### src/rtl/can_pkg.sv
// Shared CAN receive-path definitions: destuffer state encoding, bus level
// constants and the default stuff run length.
package can_pkg;

  typedef enum logic [2:0] {
    IDLE       = 3'd0,
    STUFFING   = 3'd1,
    STUFF_TAIL = 3'd2,
    PASS       = 3'd3,
    ERROR      = 3'd4
  } destuff_state_e;

  localparam logic CAN_DOMINANT  = 1'b0;
  localparam logic CAN_RECESSIVE = 1'b1;

  localparam int CAN_STUFF_LIMIT = 5;

endpackage

### src/rtl/can_bit_destuffer.sv
// CAN receive bit destuffer. Drops the stuff bit that follows every run of
// STUFF_LIMIT equal bits, forwards everything else, and flags a stuff error
// when the run is not broken. After the frame decoder signals the end of the
// stuffed region, a pending stuff bit is checked and then samples pass through.
// Optional: define CAN_DESTUFF_COUNT_EN to add the per-frame stuff_count port.
module can_bit_destuffer
  import can_pkg::*;
#(
  parameter int STUFF_LIMIT = CAN_STUFF_LIMIT
) (
  input  logic       clock,
  input  logic       reset,
  input  logic       enable,
  input  logic       sample_point,
  input  logic       rx_bit,
  input  logic       stuff_region_end,
  input  logic       frame_end,
  output logic       destuffed_bit,
  output logic       destuffed_valid,
  output logic       stuff_bit_removed,
  output logic       stuff_error,
  output logic       stuff_error_flag,
  output logic [2:0] consecutive_count,
  output logic       destuffing_active
`ifdef CAN_DESTUFF_COUNT_EN
  ,
  output logic [7:0] stuff_count
`endif
);

  localparam logic [2:0] LIMIT_C = 3'(STUFF_LIMIT);

  destuff_state_e state_q, state_d;
  logic       last_q, last_d;
  logic [2:0] count_q, count_d;
  logic       bit_q, bit_d;
  logic       valid_q, valid_d;
  logic       removed_q, removed_d;
  logic       err_q, err_d;
  logic       flag_q, flag_d;

  // Next-state, run-length tracking and output pulse generation
  always_comb begin
    state_d   = state_q;
    last_d    = last_q;
    count_d   = count_q;
    bit_d     = bit_q;
    valid_d   = 1'b0;
    removed_d = 1'b0;
    err_d     = 1'b0;
    flag_d    = flag_q;

    if (!enable || frame_end) begin
      state_d = IDLE;
      count_d = 3'd0;
      flag_d  = 1'b0;
    end else begin
      case (state_q)
        IDLE: begin
          if (sample_point && rx_bit == CAN_DOMINANT) begin
            valid_d = 1'b1;
            bit_d   = CAN_DOMINANT;
            last_d  = CAN_DOMINANT;
            count_d = 3'd1;
            state_d = STUFFING;
          end
        end
        STUFFING: begin
          if (sample_point) begin
            if (count_q == LIMIT_C) begin
              if (rx_bit != last_q) begin
                removed_d = 1'b1;
                last_d    = rx_bit;
                count_d   = 3'd1;
              end else begin
                err_d   = 1'b1;
                flag_d  = 1'b1;
                state_d = ERROR;
              end
            end else begin
              valid_d = 1'b1;
              bit_d   = rx_bit;
              last_d  = rx_bit;
              count_d = (rx_bit == last_q) ? count_q + 3'd1 : 3'd1;
            end
          end
          // A same-cycle sample is already folded into count_d here
          if (stuff_region_end && state_d != ERROR) begin
            if (count_d == LIMIT_C) begin
              state_d = STUFF_TAIL;
            end else begin
              state_d = PASS;
              count_d = 3'd0;
            end
          end
        end
        STUFF_TAIL: begin
          if (sample_point) begin
            if (rx_bit != last_q) begin
              removed_d = 1'b1;
              last_d    = rx_bit;
              count_d   = 3'd0;
              state_d   = PASS;
            end else begin
              err_d   = 1'b1;
              flag_d  = 1'b1;
              state_d = ERROR;
            end
          end
        end
        PASS: begin
          count_d = 3'd0;
          if (sample_point) begin
            valid_d = 1'b1;
            bit_d   = rx_bit;
            last_d  = rx_bit;
          end
        end
        ERROR: begin
        end
        default: begin
          state_d = IDLE;
          count_d = 3'd0;
        end
      endcase
    end
  end

  // State and output registers; reset aborts any frame in progress
  always_ff @(posedge clock or posedge reset) begin
    if (reset) begin
      state_q   <= IDLE;
      last_q    <= CAN_RECESSIVE;
      count_q   <= 3'd0;
      bit_q     <= CAN_RECESSIVE;
      valid_q   <= 1'b0;
      removed_q <= 1'b0;
      err_q     <= 1'b0;
      flag_q    <= 1'b0;
    end else begin
      state_q   <= state_d;
      last_q    <= last_d;
      count_q   <= count_d;
      bit_q     <= bit_d;
      valid_q   <= valid_d;
      removed_q <= removed_d;
      err_q     <= err_d;
      flag_q    <= flag_d;
    end
  end

  assign destuffed_bit     = bit_q;
  assign destuffed_valid   = valid_q;
  assign stuff_bit_removed = removed_q;
  assign stuff_error       = err_q;
  assign stuff_error_flag  = flag_q;
  assign consecutive_count = count_q;
  assign destuffing_active = (state_q == STUFFING) || (state_q == STUFF_TAIL);

`ifdef CAN_DESTUFF_COUNT_EN
  logic [7:0] stuff_count_q, stuff_count_d;

  // Per-frame stuff bit counter: cleared on SOF, saturates at 255
  always_comb begin
    stuff_count_d = stuff_count_q;
    if (enable && !frame_end && state_q == IDLE && sample_point &&
        rx_bit == CAN_DOMINANT) begin
      stuff_count_d = 8'd0;
    end else if (removed_d && stuff_count_q != 8'hFF) begin
      stuff_count_d = stuff_count_q + 8'd1;
    end
  end

  // Stuff counter register
  always_ff @(posedge clock or posedge reset) begin
    if (reset) begin
      stuff_count_q <= 8'd0;
    end else begin
      stuff_count_q <= stuff_count_d;
    end
  end

  assign stuff_count = stuff_count_q;
`endif

endmodule
### config.mk
export PLATFORM = asap7
export DESIGN_NAME = can_bit_destuffer
export DESIGN_NICKNAME = d
export VERILOG_FILES = /design/src/rtl/can_pkg.sv /design/src/rtl/can_bit_destuffer.sv
export SDC_FILE = /design/constraint.sdc
export NUM_CORES = 1
export LEC_CHECK = 0
export ABC_AREA = 1
export BUFFER_PORTS_ARGS = -buffer_cell BUFx2_ASAP7_75t_R
export CAP_MARGIN = 20
export CORE_MARGIN = 1
export CORE_UTILIZATION = 51
export CORNER = BC
export DETAILED_ROUTE_END_ITERATION = 8
export GPL_ROUTABILITY_DRIVEN = 0
export MAX_ROUTING_LAYER = M5
export PLACE_DENSITY = 0.76
export REMOVE_ABC_BUFFERS = 1
export SLEW_MARGIN = 20
export SYNTH_ARGS = -nofsm -noshare
export SYNTH_HDL_FRONTEND = slang
export SYNTH_SLANG_ARGS = --single-unit
### constraint.sdc
# times in ps, capacitances in fF
create_clock -name clock -period 160 [get_ports clock]
set_input_delay 32 -clock clock [delete_from_list [all_inputs] [get_ports clock]]
set_output_delay 32 -clock clock [all_outputs]
set_load 2 [all_outputs]
==> results of run 1 <==
## where the power goes
part           internal, mW  total [mW]  switching, mW
registers            0.0690      0.0719        0.00291
logic                0.0446      0.0959         0.0513
clock network        0.0532      0.0930         0.0398
## worst register-to-register path, stage delays in order (launching register included)
cell         delay (ps)
DFFASRHQNx1          50
BUFx3                20
NAND2x2              10
BUFx3                15
INVx3                 8
AND2x4               15
AOI211x1             17
NAND2x1              14
NOR2x1                9
AO21x1               13
## cell usage in the layout (no fill, tap or decap), drive strengths merged, types with 2 or more instances in the layout
cell / instances
AND3: 2
INV: 23
NAND3: 2
OAI21: 5
DFFASRHQN: 12
NOR2: 13
TIEHI: 12
NAND2: 13
AO21: 11
AOI21: 8
OA21: 3
BUF: 58
AND2: 9
## metal layers
layer	up-vias	routed length, microns
M7	-	0
M6	0	0
M5	0	10
M4	15	36
M3	81	166
M2	641	102
M1	471	-
## cell type report
| type | count | share of cell area [%] |
|---|---|---|
| Timing Repair Buffer | 54 | 22.3 |
| Sequential cell | 12 | 22.1 |
| Multi-Input combinational cell | 74 | 40.0 |
| Tie cell | 12 | 2.55 |
| Tap cell | 36 | 5.10 |
| Inverter | 23 | 5.95 |
| Clock buffer | 4 | 1.91 |
## logic make-up after synthesis
| logic type | count (synthesis) |
|---|---|
| AOI/OAI and AO/OA | 30 |
| xor gates and xnor gates | 1 |
| buffers and inverters | 25 |
| DFF | 12 |
| other | 1 |
| and+or+nand+nor | 43 |
## registers in the layout, summed over array words and instances (netlist names)
signal / cells
consecutive_count: 3
state_q: 3
destuffed_bit: 1
destuffed_valid: 1
last_q: 1
stuff_bit_removed: 1
stuff_error: 1
stuff_error_flag: 1
## how the worst min path moves through the flow
| stage | start | endpoint | slack [ps] | cells past startpoint |
|---|---|---|---|---|
| global placement | reset | destuffed_bit | 39 | 2 |
| CTS | reset | last_q | 3 | 2 |
| detailed placement | reset | destuffed_bit | 39 | 2 |
| global route | reset | last_q | 0.9 | 2 |
| floorplan | reset | consecutive_count[0] | 34 | 1 |
| finish | reset | last_q | 2 | 2 |
## what timing repair did
action	4_1_cts	5_1_grt
pin swaps	13	8
endpoints found under the setup margin	11	14
setup buffers	12	4
gates resized for setup	13	0
==> run metrics, run 1 <==
run status=finished, violations left; failing checks=negative setup slack; cts hold-fix bufs=0; Buf/Inv on CP=2; Yosys reg bits=12; Worst Hold Class=input pin to async pin; register area=4.55 sq um; Post-Layout Cell Count=215; leak pwr=13.3 nW; Num CTS Buffers=3; sequential area share after synthesis=33.2%; CP Depth=5; Simple-Gate Fraction of Synth Area=between 30% and 40%; drc violations=0; GR Util M3=18.0%; hold slack=2.14 ps; Cells after Synth=112; first-pass GRT wire length=523 microns; xor/xnor cell area share of the yosys netlist=1.17%; Slew Viols, Final=0; GRT M4 Usage=1.80%; Critical Path Sink Type=primary output; mapped cell area=13.7 sq um; synthesized area per cell=0.122 sq um; placed instance count=195; Tot Pwr=261 uW; core area=between 20 and 25 sq um; MaxCap Viol Count=0; prevailing post-synth register cell=DFFASRHQNx1; TritonCTS clock tree=built; synth top area cells=DFFASRHQNx1 (33%), NAND2x1 (7.7%), NOR2x1 (7.7%); CP startpoint=state_q[2]; compound-cell area share of the yosys netlist=24.0%; M2 usage in global routing=16.7%; FF-to-FF setup slack=-22 ps; Detailed Place HPWL=around 210 microns; Critical R2R Capture=state_q[1]; Ys Warns=1; maximum clock path buffer count=2; GRT busiest layer=M3; Synth top area share=33.2%; critical path class=register to primary output; commonest cells in the netlist=INVx1 (16), DFFASRHQNx1 (12), NAND2x1 (12), NOR2x1 (12), AO21x1 (10); # setup viols final=14; PnR worst setup slack=-24.2 ps; final clock period utilization by the worst path=115%; Area growth, synth to finish=50.1%; clock latency at the later pin of the worst-skew pair=31 ps; area of the multi-input gates=slightly above 8 sq um; GRT Total Usage=10.5%; Ports=16; reg2reg path depth=9; Fmax=roughly 5400 MHz; die width=between 7 and 8 microns; unrepaired setup endpoints after global routing=yes; reg-to-reg startpoint=state_q[2]; Top delay family on crit path=flip-flops; synth unique cells=30; worst-path fanout max=3; crit path DAT=152 ps; die area=~52 sq um; root buffer cell=BUFx2; VDD IR-drop max=7.10 mV; Worst-Margin Slew=41.3 ps; minimum clock period=~180 ps; row count=18; slowest stage delay, CP=about 50 ps; number of vias per cell=about 5.6; Routed WL per cell=approximately 1.5 microns; Hold Vio Cnt, Final=0; Pwr per Cell Area=12,700 nW/um^2; Worst path slowest cell=DFFASRHQNx1; initial DRC count=9; Die H=7.18 microns; Final TNS setup=-186 ps; Starting Density=55.0%; CP endpoint=destuffing_active; share of cells above drive strength 1=50.8%; nets=between 150 and 200; most common cell in the netlist=INVx1; Port Buffer Count=15; Fillers=96; largest family of logic cells by synthesized area=simple AND/OR/NAND/NOR gates; Post-synth ARST share=between 90% and 100%; adder-cell share of the synthesized area=0%; DR vias=1,208; post-synth top area cell=DFFASRHQNx1; CP Launch Type=register; Final Core Density=82.5%; Ant. Diodes=0; DRT Pass-1 Iters=2; design area=20.6 sq um; Rel. slew slack=87.1%; H-Tree Depth=1; ANT nets after route=0; largest net degree at the start of global routing=11; vias in the first global route=between 1,000 and 1,500; critical path cell sequence=BUFx3 -> NAND2x2 -> NOR2x1 -> AO21x1 -> BUFx3; pre-CTS WS=-15.1 ps; clk_skew=2.10 ps; Post-DP Area=18.2 sq um; Clock Sinks=12; total gr overflow=0; WP data required=between 100 and 150 ps; Worst-path clk slew=17 ps; wirelength, routed=315 microns; most used cell along the critical path=BUFx3
Note: power is estimated with default switching activity, not from simulation.
==> run 2, diff against run 1 <==
--- a/config.mk
+++ b/config.mk
@@ -8,6 +8,7 @@
 export ABC_AREA = 1
 export BUFFER_PORTS_ARGS = -buffer_cell BUFx2_ASAP7_75t_R
 export CAP_MARGIN = 20
+export CORE_ASPECT_RATIO = 1.25
 export CORE_MARGIN = 1
 export CORE_UTILIZATION = 51
 export CORNER = BC
==> run metrics, run 2 (synthesis gave the netlist of run 1 again) <==
MaxCap Viol Count=0 (unchanged); H-Tree Depth=1 (unchanged); CP Launch Type=register; total gr overflow=0 (unchanged); share of cells above drive strength 1=45.9% (-4.9 points); vias in the first global route=1,103 (-5.0%); WL M3=152 microns (-8.4%); Hold Vio Cnt, Final=0 (unchanged); Worst path slowest cell=DFFASRHQNx1; TritonCTS clock tree=built; CP startpoint=state_q[0]; drc violations=0 (unchanged); GRT Total Usage=9.57% (-0.96 points); Worst-path clk slew=17 ps (about the same); design area=19.7 sq um (-4.0%); leak pwr=12.0 nW (-9.2%); Slew Viols, Final=0 (unchanged); unrepaired setup endpoints after global routing=yes; largest net degree at the start of global routing=13 (+2); critical path class=register to register; Worst Hold Class=input pin to async pin; Port Buffer Count=15 (unchanged); number of vias per cell=5.18 (-7.8%); slowest stage delay, CP=55 ps (+5 ps); placed instance count=204 (+4.6%); PnR worst setup slack=-23.8 ps (+0.359 ps); critical path cell sequence=BUFx3 -> INVx2 -> AND3x1 -> INVx1 -> NOR2x1 -> OA21x2 -> AND2x4 -> AO21x1; Starting Density=52.7% (-2.3 points); initial DRC count=3 (-6); nets=180 (-3.7%); Worst-Margin Slew=75.8 ps (+34.5 ps); Ports=16 (unchanged); first-pass GRT wire length=479 microns (-8.4%); Num CTS Buffers=3 (unchanged); minimum clock period=184 ps (-0.359 ps); VDD IR-drop max=7.25 mV (+2.1%); core area=26.0 sq um (+4.4%); routed wl M4=17 microns (-53%); clk_skew=1.66 ps (-0.435 ps); run status=finished, violations left; reg2reg path depth=8 (-1); most common cell after layout, fill and taps aside=BUFx3; Area growth, synth to finish=44.0%; die area=51.7 sq um (+0.26%); root buffer cell=BUFx2; crit path DAT=202 ps (+49 ps); ANT nets after route=0 (unchanged); Critical Path Sink Type=register; DRT Pass-1 Iters=2 (unchanged); failing checks=negative setup slack; final clock period utilization by the worst path=115% (-0.22 points); maximum clock path buffer count=2 (unchanged); M2 WL=98 microns (-3.9%); Ant. Diodes=0 (unchanged); Routed WL per cell=1.30 microns (-11%); DR vias=1,108 (-8.3%); Detailed Place HPWL=229 microns (+7.1%); die width=6.64 microns (-7.6%); Clock Sinks=12 (unchanged); row count=21 (+3); Post-Layout Cell Count=214 (-0.47%); wirelength, routed=279 microns (-11%); Fmax=5440 MHz (+0.20%); most frequent cells in the layout=BUFx3 (32), BUFx2 (18), INVx1 (16); WP data required=178 ps (+50 ps); # setup viols final=13 (-1); Post-DP Area=18.6 sq um (+2.4%); reg-to-reg startpoint=state_q[0]; Die H=7.80 microns (+8.5%); clock latency at the later pin of the worst-skew pair=30 ps (about the same); Pwr per Cell Area=12,700 nW/um^2 (about the same); Rel. slew slack=76.3% (-11 points); worst-path fanout max=3 (unchanged)
==> run 2: cell types whose count changed in the layout (fill, tap and decap cells not counted), sizes merged <==
| cell | delta |
|---|---|
| BUF | -7 |
==> run 2: through the flow <==
stage / total power, mW / setup slack [ps] / hold WS (ps) / TNS, ps / utilization [%]
after floorplan: 0.126 / -14.8 / 34.0 / -75.9 / -
after global placement: 0.155 / -12.5 / 47.8 / -71.5 / 71.5
after detailed placement: 0.156 / -14.5 / 48.3 / -88.8 / 71.5
after CTS: 0.250 / -25.9 / 15.3 / -197 / 74.8
after global routing: 0.258 / -30.2 / 15.8 / -271 / 75.9
final: 0.250 / -23.8 / 15.3 / -209 / 75.9
==> run 2: timing repair <==
action                                  4_1_cts  5_1_grt
hold buffers                                  0        0
pin swaps                                     5        2
endpoints found under the setup margin       10       13
hold endpoints to repair                      0        0
setup buffers                                 4        2
gates resized for setup                       2        1
==> run 2: where the power goes <==
group	switching [mW]	internal (mW)
Combinational	0.0474	0.0383
Sequential	0.00302	0.0690
Clock	0.0393	0.0532
==> run 2: layout make-up <==
| class | count | area, sq um |
|---|---|---|
| Tie cell | 12 | 0.525 |
| Multi-Input combinational cell | 74 | 7.99 |
| Timing Repair Buffer | 47 | 3.89 |
| Tap cell | 42 | 1.22 |
| Sequential cell | 12 | 4.55 |
| Clock buffer | 4 | 0.394 |
| Inverter | 23 | 1.17 |
| Fill cell | 150 | 6.28 |
==> run 2: final timing paths <==
kind	endpoint	slack [ps]
min	destuffed_valid	15
max	stuff_error_flag	-24
min in group clock	consecutive_count[1]	39
max in group asynchronous	last_q	109
max reg2reg	stuff_error_flag	-24
min reg2reg	destuffed_bit	48
==> run 2: critical path: cells and delay by family, from the launching register on <==
| family | cells | cell delay [ps] |
|---|---|---|
| flops | 1 | 55 |
| simple gates | 3 | 46 |
| compound gates | 2 | 30 |
| buf+inv | 3 | 39 |
==> run 2: metal layers <==
layer | up-vias | share of wire (%) | GRT usage (%)
M1 | 458 | - | -
M2 | 582 | 35 | 14.9
M3 | 56 | 54 | 16.2
M4 | 12 | 6.1 | 1.75
M5 | 0 | 3.6 | 2.68
M6 | 0 | 0 | -
M7 | - | 0 | -
==> run 3, diff against run 2 <==
--- a/config.mk
+++ b/config.mk
@@ -10,12 +10,13 @@
 export CAP_MARGIN = 20
 export CORE_ASPECT_RATIO = 1.25
 export CORE_MARGIN = 1
-export CORE_UTILIZATION = 51
+export CORE_UTILIZATION = 63
 export CORNER = BC
+export CTS_BUF_LIST = BUFx2_ASAP7_75t_R BUFx4_ASAP7_75t_R BUFx8_ASAP7_75t_R
 export DETAILED_ROUTE_END_ITERATION = 8
 export GPL_ROUTABILITY_DRIVEN = 0
 export MAX_ROUTING_LAYER = M5
-export PLACE_DENSITY = 0.76
+export PLACE_DENSITY = 0.87
 export REMOVE_ABC_BUFFERS = 1
 export SLEW_MARGIN = 20
 export SYNTH_ARGS = -nofsm -noshare
==> constraint.sdc (replaced) <==
# times in ps, capacitances in fF
create_clock -name clock -period 220 [get_ports clock]
set_input_delay 44 -clock clock [delete_from_list [all_inputs] [get_ports clock]]
set_output_delay 44 -clock clock [all_outputs]
set_load 2 [all_outputs]
==> run metrics, run 3 (synthesis gave the netlist of run 1 again) <==
Die H=7.21 microns (-7.5%); area of the multi-input gates=7.77 sq um (-2.7%); number of vias per cell=5.39 (+4.1%); minimum clock period=206 ps; Buf/Inv on CP=2 (-1); leak pwr=8.44 nW (-30%); Area growth, synth to finish=21.2%; H-Tree Depth=1 (unchanged); DRT Pass-1 Iters=3 (+1); Post-DP Area=16.2 sq um (-13%); Top delay family on crit path=flip-flops; Fmax=approximately 5000 MHz; vias in the first global route=990 (-10%); row count=19 (-9.5%); final clock period utilization by the worst path=93.4%; nets=148 (-18%); Routed WL per cell=1.39 microns (+6.4%); slowest stage delay, CP=54 ps (about the same); design area=16.6 sq um (-16%); critical path cell sequence=INVx2 -> NOR2x1 -> AO21x1 -> BUFx2; Detailed Place HPWL=202 microns (-12%); critical path class=register to primary output; Final Core Density=78.9% (+3.0 points); Final TNS setup=0 ps (+209 ps); Ports=16 (unchanged); Worst path slowest cell=DFFASRHQNx1; Hold Vio Cnt, Final=0 (unchanged); Worst-path clk slew=18 ps (about the same); crit path DAT=162 ps (-40 ps); Worst Hold Class=input pin to async pin; CP Launch Type=register; pre-CTS WS=25.7 ps (+40.2 ps); WP data required=176 ps (-2 ps); most common cell after layout, fill and taps aside=BUFx2; Port Buffer Count=15 (unchanged); root buffer cell=BUFx2; total gr overflow=0 (unchanged); Slew Viols, Final=0 (unchanged); maximum clock path buffer count=2 (unchanged); drc violations=0 (unchanged); CTS-repair resized insts=0 (-2); register area=4.55 sq um (unchanged); first-pass GRT wire length=416 microns (-13%); clk_skew=2.23 ps (+0.570 ps); worst-path fanout max=5 (+2); Rel. slew slack=75.7% (-0.62 points); Fillers=121 (-19%); Worst-Margin Slew=77.8 ps (+2.00 ps); clock latency at the later pin of the worst-skew pair=31 ps (about the same); MaxCap Viol Count=0 (unchanged); PnR worst setup slack=14.5 ps (+38.3 ps); unrepaired setup endpoints after global routing=no; die area=44.5 sq um (-14%); Clock Sinks=12 (unchanged); initial DRC count=9 (+6); most frequent cells in the layout=BUFx2 (18), INVx1 (16); # setup viols final=0 (-13); Num CTS Buffers=3 (unchanged); Ant. Diodes=0 (unchanged); largest net degree at the start of global routing=13 (unchanged); wirelength, routed=247 microns (-11%); Critical Path Sink Type=primary output; cts hold-fix bufs=0 (unchanged); GRT Total Usage=10.3% (+0.68 points); ANT nets after route=0 (unchanged); hold slack=27.0 ps (+11.7 ps); die width=6.17 microns (-7.0%); core area=21.1 sq um (-19%); TritonCTS clock tree=built; Post-CTS Setup Inserts=0 (-4); DR vias=959 (-13%); Pwr per Cell Area=10,100 nW/um^2 (-20%); run status=finished clean; share of cells above drive strength 1=32.9% (-13 points); Starting Density=65.1% (+12 points); VDD IR-drop max=3.56 mV (-51%)
[run 3: cell types whose count changed in the layout (fill, tap and decap cells not counted), sizes merged]
| cell | before | now |
|---|---|---|
| BUF | 51 | 19 |
[run 3: through the flow]
stage / power, mW / cells
2_1_floorplan: 0.0920 / 121
3_3_place_gp: 0.100 / 174
3_5_place_dp: 0.101 / 174
4_1_cts: 0.168 / 178
5_1_grt: 0.173 / 178
6_report: 0.168 / 178
[run 3: where the power goes]
part           total, mW  switching, mW  leakage (nW)  internal (mW)
registers         0.0533        0.00319          1.21         0.0501
logic             0.0466         0.0301          6.95         0.0165
clock network     0.0682         0.0295         0.283         0.0387
[run 3: routing by layer]
layer  global-route usage (%)  vias up  wire length [microns]
M2                       13.3      499                     74
M7                          -        -                      0
M4                       1.71       17                     15
M1                          -      394                      -
M3                       18.3       49                    141
M5                       4.62        0                     15
M6                          -        0                      0
[run 3: worst paths after layout]
path                               start              endpoint  slack [ps]  depth (start not counted)
max                           state_q[2]     destuffing_active          14                          4
min                                reset  consecutive_count[1]          27                          2
max reg2reg                   state_q[0]            state_q[2]          31                          7
min reg2reg                destuffed_bit         destuffed_bit          48                          2
max in group asynchronous          reset                last_q         156                          2
min in group clock          sample_point  consecutive_count[1]          41                          3
[run 3: final cells by class]
class,instances,share of cell area (%)
clock buffers,4,2.37
inverters,23,7.02
multi-input cells,74,46.8
flip-flops and latches,12,27.4
well taps,38,6.67
tie cells,12,3.16
repair buffers,15,6.58
